<file path="src/rtl/dmem_arbiter.sv">
// Round-robin arbiter sharing a single-port word memory between two requesters,
// with read-modify-write for byte-enable stores. Define DMEM_ARB_FIXED_PRIO_EN for fixed port-0 priority.
module dmem_arbiter #(
    parameter int ADDR_WIDTH = 8
) (
    input  logic                  clk,
    input  logic                  rst,
    input  logic                  p0_valid,
    output logic                  p0_ready,
    input  logic                  p0_we,
    input  logic [3:0]            p0_be,
    input  logic [ADDR_WIDTH-1:0] p0_addr,
    input  logic [31:0]           p0_wdata,
    output logic                  p0_rsp_valid,
    input  logic                  p1_valid,
    output logic                  p1_ready,
    input  logic                  p1_we,
    input  logic [3:0]            p1_be,
    input  logic [ADDR_WIDTH-1:0] p1_addr,
    input  logic [31:0]           p1_wdata,
    output logic                  p1_rsp_valid,
    output logic [31:0]           rsp_rdata,
    output logic                  mem_read_en,
    output logic                  mem_write_en,
    output logic [ADDR_WIDTH-1:0] mem_addr,
    output logic [31:0]           mem_write_data,
    input  logic [31:0]           mem_read_data
);

    typedef enum logic {
        IDLE  = 1'b0,
        MERGE = 1'b1
    } state_t;

    state_t                  state_r;
    state_t                  state_next_s;
`ifndef DMEM_ARB_FIXED_PRIO_EN
    logic                    last_grant_r;
`endif
    logic                    grant0_s;
    logic                    grant1_s;
    logic                    accept_s;
    logic                    acc_port_s;
    logic                    sel_we_s;
    logic [3:0]              sel_be_s;
    logic [ADDR_WIDTH-1:0]   sel_addr_s;
    logic [31:0]             sel_wdata_s;
    logic                    sel_partial_s;
    logic [ADDR_WIDTH-1:0]   merge_addr_r;
    logic [31:0]             merge_data_r;
    logic                    merge_port_r;

    function automatic logic [31:0] merge_word(input logic [3:0]  be,
                                               input logic [31:0] wdata,
                                               input logic [31:0] rdata);
        logic [31:0] res;
        res = 32'h0000_0000;
        for (int i = 0; i < 4; i++) begin
            res[8*i +: 8] = be[i] ? wdata[8*i +: 8] : rdata[8*i +: 8];
        end
        return res;
    endfunction

    // Grant selection: only in IDLE and never while reset is held
    always_comb begin
        grant0_s = 1'b0;
        grant1_s = 1'b0;
        if (state_r == IDLE && !rst) begin
            if (p0_valid && p1_valid) begin
`ifdef DMEM_ARB_FIXED_PRIO_EN
                grant0_s = 1'b1;
`else
                if (last_grant_r) begin
                    grant0_s = 1'b1;
                end else begin
                    grant1_s = 1'b1;
                end
`endif
            end else begin
                grant0_s = p0_valid;
                grant1_s = p1_valid & ~p0_valid;
            end
        end else begin
            grant0_s = 1'b0;
            grant1_s = 1'b0;
        end
    end

    assign p0_ready      = grant0_s;
    assign p1_ready      = grant1_s;
    assign accept_s      = grant0_s | grant1_s;
    assign acc_port_s    = grant1_s;
    assign sel_we_s      = acc_port_s ? p1_we    : p0_we;
    assign sel_be_s      = acc_port_s ? p1_be    : p0_be;
    assign sel_addr_s    = acc_port_s ? p1_addr  : p0_addr;
    assign sel_wdata_s   = acc_port_s ? p1_wdata : p0_wdata;
    assign sel_partial_s = sel_we_s && (sel_be_s != 4'h0) && (sel_be_s != 4'hF);

    // State register
    always_ff @(posedge clk) begin
        if (rst) begin
            state_r <= IDLE;
        end else begin
            state_r <= state_next_s;
        end
    end

    // Next-state logic: only a partial store detours through MERGE
    always_comb begin
        state_next_s = IDLE;
        case (state_r)
            IDLE: begin
                if (accept_s && sel_partial_s) begin
                    state_next_s = MERGE;
                end else begin
                    state_next_s = IDLE;
                end
            end
            MERGE:   state_next_s = IDLE;
            default: state_next_s = IDLE;
        endcase
    end

    // Memory strobe generation; all fields zero when no access is made
    always_comb begin
        mem_read_en    = 1'b0;
        mem_write_en   = 1'b0;
        mem_addr       = '0;
        mem_write_data = 32'h0000_0000;
        case (state_r)
            IDLE: begin
                if (accept_s && !sel_we_s) begin
                    mem_read_en = 1'b1;
                    mem_addr    = sel_addr_s;
                end else if (accept_s && sel_be_s == 4'hF) begin
                    mem_write_en   = 1'b1;
                    mem_addr       = sel_addr_s;
                    mem_write_data = sel_wdata_s;
                end else if (accept_s && sel_partial_s) begin
                    mem_read_en = 1'b1;
                    mem_addr    = sel_addr_s;
                end else begin
                    mem_read_en = 1'b0;
                end
            end
            MERGE: begin
                if (!rst) begin
                    mem_write_en   = 1'b1;
                    mem_addr       = merge_addr_r;
                    mem_write_data = merge_data_r;
                end else begin
                    mem_write_en = 1'b0;
                end
            end
            default: mem_write_en = 1'b0;
        endcase
    end

`ifndef DMEM_ARB_FIXED_PRIO_EN
    // Round-robin history, updated on every accept
    always_ff @(posedge clk) begin
        if (rst) begin
            last_grant_r <= 1'b1;
        end else if (accept_s) begin
            last_grant_r <= acc_port_s;
        end
    end
`endif

    // Response pulses, load data and the pending merge context
    always_ff @(posedge clk) begin
        if (rst) begin
            p0_rsp_valid <= 1'b0;
            p1_rsp_valid <= 1'b0;
            rsp_rdata    <= 32'h0000_0000;
            merge_addr_r <= '0;
            merge_data_r <= 32'h0000_0000;
            merge_port_r <= 1'b0;
        end else begin
            p0_rsp_valid <= 1'b0;
            p1_rsp_valid <= 1'b0;
            if (accept_s && sel_partial_s) begin
                merge_addr_r <= sel_addr_s;
                merge_data_r <= merge_word(sel_be_s, sel_wdata_s, mem_read_data);
                merge_port_r <= acc_port_s;
            end else if (accept_s) begin
                p0_rsp_valid <= ~acc_port_s;
                p1_rsp_valid <= acc_port_s;
                rsp_rdata    <= sel_we_s ? 32'h0000_0000 : mem_read_data;
            end else if (state_r == MERGE) begin
                p0_rsp_valid <= ~merge_port_r;
                p1_rsp_valid <= merge_port_r;
                rsp_rdata    <= 32'h0000_0000;
            end
        end
    end

endmodule

</file>
<file path="config.mk">
export PLATFORM = asap7
export DESIGN_NAME = dmem_arbiter
export DESIGN_NICKNAME = d
export VERILOG_FILES = /design/src/rtl/dmem_arbiter.sv
export SDC_FILE = /design/constraint.sdc
export NUM_CORES = 1
export LEC_CHECK = 0
export ABC_AREA = 0
export BUFFER_PORTS_ARGS = -buffer_cell BUFx2_ASAP7_75t_R
export CORE_MARGIN = 0.75
export CORE_UTILIZATION = 45
export CORNER = TC
export DETAILED_ROUTE_END_ITERATION = 6
export GPL_ROUTABILITY_DRIVEN = 1
export GPL_TIMING_DRIVEN = 0
export PLACE_DENSITY = 0.81
export SLEW_MARGIN = 20
export SYNTH_ARGS = -nofsm -noshare
export SYNTH_HDL_FRONTEND = slang
export SYNTH_SLANG_ARGS = --single-unit
</file>
<file path="constraint.sdc">
# times in ps, capacitances in fF
create_clock -name clk -period 440 [get_ports clk]
set_clock_uncertainty 15 [all_clocks]
set_input_delay 44 -clock clk [delete_from_list [all_inputs] [get_ports clk]]
set_output_delay 44 -clock clk [all_outputs]
set_load 5 [all_outputs]
</file>
==> results of run 1 <==
==> worst register-to-register path, delay by kind of cell (launching register included) <==
kind,cells,stage delay (ps)
DFF,1,63
buffers and inverters,2,100
AOI/OAI and AO/OA,3,83
and+or+nand+nor,2,69
==> layout by cell type, fill, tap and decap left out, types with 5 or more instances in the layout <==
cell type / netlist / layout
BUFx2: 39 / 264
DFFHQNx1: 77 / 77
INVx1: 56 / 56
AND3x1: 49 / 49
BUFx3: 11 / 40
OR3x1: 39 / 39
AND4x1: 36 / 36
AOI21x1: 33 / 33
AO221x1: 33 / 33
OAI22x1: 32 / 32
NOR2x1: 32 / 32
AO21x2: 31 / 31
AO22x2: 30 / 30
AO21x1: 20 / 20
OA211x2: 10 / 10
BUFx6f: 6 / 9
AO32x1: 10 / 9
BUFx4: 0 / 9
OA21x2: 6 / 6
BUFx4f: 0 / 5
OAI21x1: 5 / 5
==> power by group <==
group          internal, mW  total (mW)  leakage [nW]  switching [mW]
logic                0.0862       0.185          68.7          0.0984
registers             0.233       0.244          17.2          0.0110
clock network        0.0526       0.123          1.63          0.0700
total                 0.372       0.551          87.6           0.179
==> registers in the layout, summed over array words and instances, names as in the netlist <==
name          cells
merge_addr_r      8
p1_rsp_valid      1
last_grant_r      1
merge_port_r      1
rsp_rdata        32
p0_rsp_valid      1
state_r           1
merge_data_r     32
==> cells in the mapped netlist, types with 10 or more instances <==
| master | instances |
|---|---|
| AND3x1 | 49 |
| AND4x1 | 36 |
| AO21x1 | 20 |
| AO21x2 | 31 |
| AO221x1 | 33 |
| AO22x2 | 30 |
| AO32x1 | 10 |
| AOI21x1 | 33 |
| BUFx2 | 39 |
| BUFx3 | 11 |
| DFFHQNx1 | 77 |
| INVx1 | 56 |
| NOR2x1 | 32 |
| OA211x2 | 10 |
| OAI22x1 | 32 |
| OR3x1 | 39 |
==> metal layers <==
metal / vias to the layer above / GRT usage (%)
M4: 132 / 4.570
M5: 0 / 4.738
M3: 744 / 26.51
M2: 3728 / 29.86
M6: 0 / 0
M1: 2667 / -
M7: - / 0
==> through the flow <==
step	instance area, um^2	hold slack (ps)	TNS (ps)	power, mW	utilization, %
final	95.00	3.177	0	0.5514	60.79
after global routing	95.00	0.03025	0	0.5659	60.79
after CTS	92.74	0.3584	-9.847	0.5462	59.35
after detailed placement	88.76	48.31	0	0.4258	56.80
after global placement	88.76	47.95	0	0.4230	56.80
after floorplan	71.35	37.64	0	0.3752	-
==> timing repair <==
| item | in CTS | in global routing |
|---|---|---|
| setup buffers | 2 | 0 |
| resized for setup | 7 | 37 |
| hold buffers | 32 | 22 |
| cloned | 0 | 2 |
| endpoints found under the setup margin | 40 | 39 |
| pin swaps | 1 | 0 |
| hold endpoints to repair | 32 | 22 |
==> logic make-up (layout without fill, tap and decap cells) <==
kind of cell,Yosys count,in the layout,synth area share [%]
flops,77,77,31.47
simple gates,164,164,20.96
compound gates,214,214,37.58
buf+inv,112,384,9.992
==> final cells by class <==
cell class / instances / area [um^2]
Fill cell: 797 / 61.27
Tap cell: 92 / 2.683
Timing Repair Buffer: 260 / 19.38
Clock inverter: 1 / 0.07290
Clock buffer: 14 / 1.371
Multi-Input combinational cell: 378 / 41.79
Inverter: 56 / 2.449
Buffer: 53 / 4.811
Sequential cell: 77 / 22.45
==> worst max-delay path by stage <==
stage,from,end,slack [ps],cells past startpoint
final,last_grant_r$_SDFFE_PP1P_,mem_addr[1],11,7
after global routing,last_grant_r$_SDFFE_PP1P_,mem_addr[1],1,7
after CTS,last_grant_r$_SDFFE_PP1P_,mem_write_data[20],-2,10
after detailed placement,state_r$_SDFF_PP0_,mem_write_data[21],18,8
after global placement,state_r$_SDFF_PP0_,mem_write_data[11],21,8
after floorplan,state_r$_SDFF_PP0_,mem_addr[0],78,6
==> results list, run 1 <==
- Worst path top cell family by delay: compound AO/OA/AOI/OAI gates
- Most prevalent standard cell on the critical path: OA211x2
- Cell depth of the worst hold path: 3
* Post-detailed-route count of antenna-violating nets: 0
- Leakage power of the design: 87.56 nW
- Top layer in use: M5
- Number of global-route vias before repair: 6630
* Library cell with the largest summed area after synthesis: DFFHQNx1
- Overall die width: 14.09 um
- Die footprint: 198.6 um^2
- Highest net fanout along the worst path: 10
- Clk sink count: 77
* Pre-antenna DRT Iters: 4
* Peak supply drop: 1.653 mV
* Final hold violation count: 0
- The critical path contains buffers and inverters numbering 2 combined.
- Async SR Flop Fraction: 0%
- Clk Tree Root Cell: BUFx4
- Final #Nets: 961
- Slowest stage delay, CP: 63 ps
* M4 Wirelength: 341 um
- After technology mapping, the gate count stands at 567.
- The min-delay analysis places its worst path in the category in -> reg.
- By startpoint and endpoint, the worst setup path is classified as reg -> out.
* Worst hold endpoint: rsp_rdata[1]$_SDFFE_PP0P_
- Height of the die: 14.09 um
- Synthesis instantiated 26 different standard cells from the library.
- For flop-to-flop paths, the worst setup slack is 100 ps.
* Insertion delay to the later sink of the worst-skew pair: 64 ps
- Number of buffers inserted by port buffering: 202
- Wire length the detailed router placed on M2: 762 um
* Avg Inst Size Synth: 0.1258 um^2
- Pre-CTS setup slack: 18.20 ps
- Wire length on M3: 1042 um
- Total congestion overflow after global routing: 0
- Counting every net in the synthesized netlist gives 693.
- Vias after detailed routing: 7271
* Largest cells by area after synthesis: DFFHQNx1 (31%), AO221x1 (6.7%), OAI22x1 (6.5%), AO22x2 (6.1%), AND3x1 (6.0%)
- CP Data Required Time: 381 ps
* Primary flip-flop cell chosen by synthesis mapping: DFFHQNx1
- Worst setup slack after layout: 10.64 ps
- The finished layout holds 931 standard cells, fillers aside.
- The first global-routing pass estimated 3335 um of wire.
- Yosys top cell area share: 31.47%
* Worst min-delay path startpoint: mem_read_data[1]
- Layout overhead on the synthesized area: 33.14%
- After clock tree synthesis, the clock-pin slew on the worst setup and hold paths is 24 ps.
* Share of post-route cells with drive strength above 1: 48.87%
- Traced cell by cell, the critical path runs through OA211x2 -> NAND2x1 -> BUFx3 -> OR3x1 -> OA211x2 -> AO32x1 -> BUFx2.
- The number of pins with negative max-slew slack in the final report came to 0.
- Routed wirelength normalized by instance count: 2.424 um
- Worst R2R Start: last_grant_r$_SDFFE_PP1P_
* Clk buf depth: 2
- The worst register-to-register path ends at merge_data_r[5]$_SDFFE_PP0P_.
* Fraction of the cycle the final worst path needs: 97.58%
- Counting the buffers created by CTS gives 9.
- Of the synthesized area, sequential elements account for 31.47%.
- WP data arrival: 370 ps
- The HPWL after detailed placement is 1667 um.
- After floorplanning, the core was sized to cover 156.3 um^2.
* Initial cell density of the core: 45.66%
* Total of flip-flops plus latches after synthesis: 77
- The flow ran to the end, and the final reports show no timing, DRC or antenna violations.
- The floorplan has 46 rows.
* Number of top-level design ports: 204
- TritonCTS clock tree: built
- Global routing consumed, over all layers together, 13.45% of the routing resources.
- Drt initial violations: 157
- The cell area that synthesis handed to floorplanning was 71.36 um^2.
* Count of synthesis-stage warnings from yosys: 1
- Type of destination of the critical path: primary output
- Number of max-cap violations: 0
- Setup repair after global routing missed its margin: false
- The slowest stage of the critical path is the DFFHQNx1 cell.
* Actual slew at the worst max-slew pin: 78.95 ps
* Fin crit period: 429.4 ps
* Antenna diode count: 0
- Post-route DRC violation count: 0
- Logic depth of the worst register-to-register path: 7
* Global placement routability congestion: 0.6091
- P per Cell Area: 5804 mW/mm^2
* Vias per Instance: 7.810
- The worst pin sits at a relative slew slack of 75.33%.
- Entering global routing, the biggest net connects 20 pins.
* Setup violation total in the final timing report: 0
- Total wire length: 2257 um
* Number of cells in the design after placement: 861
- CTS H-tree lvls: 3
- Derived from the worst setup path, the maximum achievable clock frequency is 2329 MHz.
- Critical Path Start Type: register
Note: power is estimated with default switching activity, not from simulation.
==> run 2, diff against run 1 <==
- ABC_AREA: 0 -> 1
- PLACE_DENSITY: 0.81 -> 0.8
- TNS_END_PERCENT: default -> 30
==> results list, run 2 <==
* Outcome: complete, but fails checks
* Final hold violation count: 0 (unchanged)
- Pre-antenna DRT Iters: 4 (unchanged)
- Worst min-delay path startpoint: mem_read_data[25]
* Share of total power in combinational logic: 34.3% (+0.8 points)
* Wire length of the first global-routing pass: 3155 um (-5.4%)
- Clock power share: 28.7% (+6.5 points)
- Number of cells in the design after placement: 974 (+13%)
- The reported net switching power is 0.2173 mW (+21%).
- CP Data Required Time: 381 ps (about the same)
* Pre-CTS setup slack: -63.57 ps (-81.77 ps)
* Antenna diode count: 0 (unchanged)
- Fin crit period: 444.5 ps (+15.11 ps)
* Syn nets: 802 (+16%)
* Number of distinct library cells after synthesis: 21 (-19%)
- Largest net degree at the start of global routing: 17 (-15%)
* Number of top-level design ports: 204 (unchanged)
- Setup violation total in the final timing report: 8 (+8)
- The final standard cell area without fillers came to 103.1 um^2 (+8.5%).
- Share of post-route cells with drive strength above 1: 35.77% (-13 points)
- The area enclosed by the die boundary is 211.9 um^2 (+6.7%).
* Total of flip-flops plus latches after synthesis: 77 (unchanged)
- Setup repair after global routing missed its margin: true
* Total Negative Setup Slacks: -32.88 ps (-32.88 ps)
- The maximum clock frequency was 2250 MHz (-3.4%).
- Peak supply drop: 2.872 mV (+74%)
* Initial cell density of the core: 45.49% (-0.17 points)
- The worst setup path is launched from a register.
- The worst hold path cell count was 4 (+1).
- Highest net fanout along the worst path: 8 (-2)
- Actual slew at the worst max-slew pin: 105.3 ps (+26.35 ps)
* Hpwl dp: 1494 um (-10%)
* Most common library cells after synthesis: NOR2x1 (117), OAI21x1 (91), NAND2x1 (90)
- Leakage power of the design: 92.37 nW (+5.5%)
- Clk sink count: 77 (unchanged)
- Synthesized instance count: 676 (+19%)
- Height of the die: 14.56 um (+3.3%)
* Relative contribution of sequential cells to total power: 37.0% (-7.3 points)
* M4 Wirelength: 225 um (-34%)
- The synthesis warning total is 1 (unchanged).
- Number of global-route vias before repair: 6619 (-0.17%)
- Worst R2R Start: state_r$_SDFF_PP0_
- Largest cells by area after synthesis: DFFHQNx1 (29%), OAI21x1 (14%), NOR2x1 (13%), NAND2x1 (10%), AO21x1 (8.7%)
* Non-filler instance count after layout: 1052 (+13%)
- Fin. max-slew vios: 0 (unchanged)
* Synthesized cell area: 76.72 um^2 (+7.5%)
- The total overflow reported by the global router is 0 (unchanged).
- Dominant cell by count in the synthesized netlist: NOR2x1
- Hold Crit Class: in -> reg
- WP data arrival: 385 ps (+15 ps)
- The total M3 wirelength after detailed routing came to 952 um (-8.6%).
* TritonCTS clock tree: built
- Clk buf depth: 2 (unchanged)
- Number of buffers inserted by port buffering: 202 (unchanged)
* Layout overhead on the synthesized area: 34.38%
* Core Footprint: 168.7 um^2 (+7.9%)
- The via count came to 6785 (-6.7%).
* Total wire length: 2033 um (-9.9%)
* Vias per Instance: 6.450 (-17%)
- Num CTS Buffers: 9 (unchanged)
- P per Cell Area: 6127 mW/mm^2 (+5.6%)
* Routed wirelength normalized by instance count: 1.933 um (-20%)
- Type of destination of the critical path: primary output
- The number of standard-cell rows in the floorplan was 48 (+4.3%).
- Cell area reported after detailed placement: 94.30 um^2 (+6.2%)
- The DRC violations left was 0 (unchanged).
* Leading cell type in the layout, fill and taps excluded: BUFx2
- Async SR Flop Fraction: 0% (unchanged)
* Insertion delay to the later sink of the worst-skew pair: 63 ps (about the same)
- Avg Inst Size Synth: 0.1135 um^2 (-9.8%)
* Critical Setup Path Class: reg -> out
- The layout net count is 1077 (+12%).
- In this run the critical register-to-register path is captured at rsp_rdata[30]$_SDFFE_PP0P_.
- Worst setup slack after layout: -4.470 ps (-15.11 ps)
* Largest registers in the final layout: merge_data_r (32), rsp_rdata (32), merge_addr_r (8)
* Worst hold endpoint: rsp_rdata[25]$_SDFFE_PP0P_
- Among all flip-flop cells after synthesis, the most frequent one is DFFHQNx1.
* Yosys top cell area share: 29.27% (-2.2 points)
- Total Routing Usage GR: 11.68% (-1.8 points)
- The residual antenna-violating net count after detailed routing is 0 (unchanged).
- Global placement routability congestion: 0.5663 (-7.0%)
- Overall die width: 14.56 um (+3.3%)
- Logic depth of the worst register-to-register path: 13 (+6)
- Top layer in use: M5
* R2R Setup Slk: 68 ps (-32 ps)
- Worst-case headroom to the max-slew limit: 67.09% (-8.2 points)
- The final reports fail on setup timing.
- Clk Tree Root Cell: BUFx4
* Clock-pin slew on the worst setup and hold paths: 26 ps (+3 ps)
* Fraction of the cycle the final worst path needs: 101.0% (+3.4 points)
- Net switching fraction of the power: 34.39% (+1.9 points)
- Wire length the detailed router placed on M2: 766 um (+0.52%)
- The biggest area contributor in the post-synthesis netlist is DFFHQNx1.
- Core utilization of the finished layout: 61.13% (+0.33 points)
- The internal power came to 0.4143 mW (+11%).
* Number of max-cap violations: 0 (unchanged)
- Most used cells in the layout excluding fill and tap cells: BUFx2 (225), NOR2x1 (115), OAI21x1 (91)
- CTS H-tree lvls: 3 (unchanged)
* Proportion of synthesized chip area in sequential cells: 29.27% (-2.2 points)
* Drt initial violations: 81 (-48%)
[run 2: area by class of cell]
type	instances	area, um^2
inverter	92	4.199
buffer	44	3.732
timing repair buffer	265	20.65
clock buffer	14	2.231
fill	977	65.57
sequential	77	22.45
clock inverter	2	0.1750
tap	96	2.799
multi-input combinational	462	46.86
[run 2: per-stage QoR]
stage	hold WS, ps	total power [mW]
after floorplan	38.75	0.3946
after global placement	43.12	0.4418
after detailed placement	43.78	0.4431
after CTS	1.195	0.6308
after global routing	1.840	0.6509
final	4.937	0.6317
[run 2: worst max-delay path by stage]
stage | endpoint | from
finish | mem_addr[7] | state_r$_SDFF_PP0_
global route | mem_addr[6] | state_r$_SDFF_PP0_
CTS | mem_addr[7] | state_r$_SDFF_PP0_
detailed placement | mem_read_en | state_r$_SDFF_PP0_
global placement | mem_read_en | state_r$_SDFF_PP0_
floorplan | mem_read_en | state_r$_SDFF_PP0_
[run 2: power by group through the flow]
stage | combinational (mW) | clock, mW | sequential, mW
floorplan | 0.153 | 0 | 0.242
global placement | 0.199 | 0 | 0.243
detailed placement | 0.200 | 0 | 0.243
CTS | 0.214 | 0.182 | 0.234
global route | 0.227 | 0.190 | 0.234
finish | 0.217 | 0.181 | 0.234
[run 2: metal layers]
metal,global-route usage [%],vias to the layer above
M7,0,-
M6,0,0
M5,3.386,0
M4,4.263,114
M3,23.34,421
M2,25.78,3522
M1,-,2728
[run 2: what timing repair did]
action / CTS / global route
hold endpoints to repair: 33 / 1
hold buffers: 33 / 1
setup buffers: 21 / 6
pin swaps: 12 / 4
cloned: 0 / 2
setup endpoints to repair: 113 / 39
resized for setup: 32 / 35
[run 2: cell families (layout without fill, tap and decap cells)]
group / Yosys count / count (layout) / synth area share, %
and+or+nand+nor: 226 / 226 / 26.36
buffers and inverters: 137 / 417 / 10.11
AOI/OAI and AO/OA: 236 / 236 / 34.26
DFF: 77 / 77 / 29.27
[run 2: worst max-delay path, stage by stage (launching register included)]
cell and delay (ps):
DFFHQNx1 61, INVx2 14, NOR2x2 18, INVx4 15, NOR2x2 19, INVx4 12
OAI21x1 27, NOR2x2 20, AND2x4 24, NOR2x2 17, BUFx6f 22, NOR2x2 23
OAI21x1 18, BUFx3 26
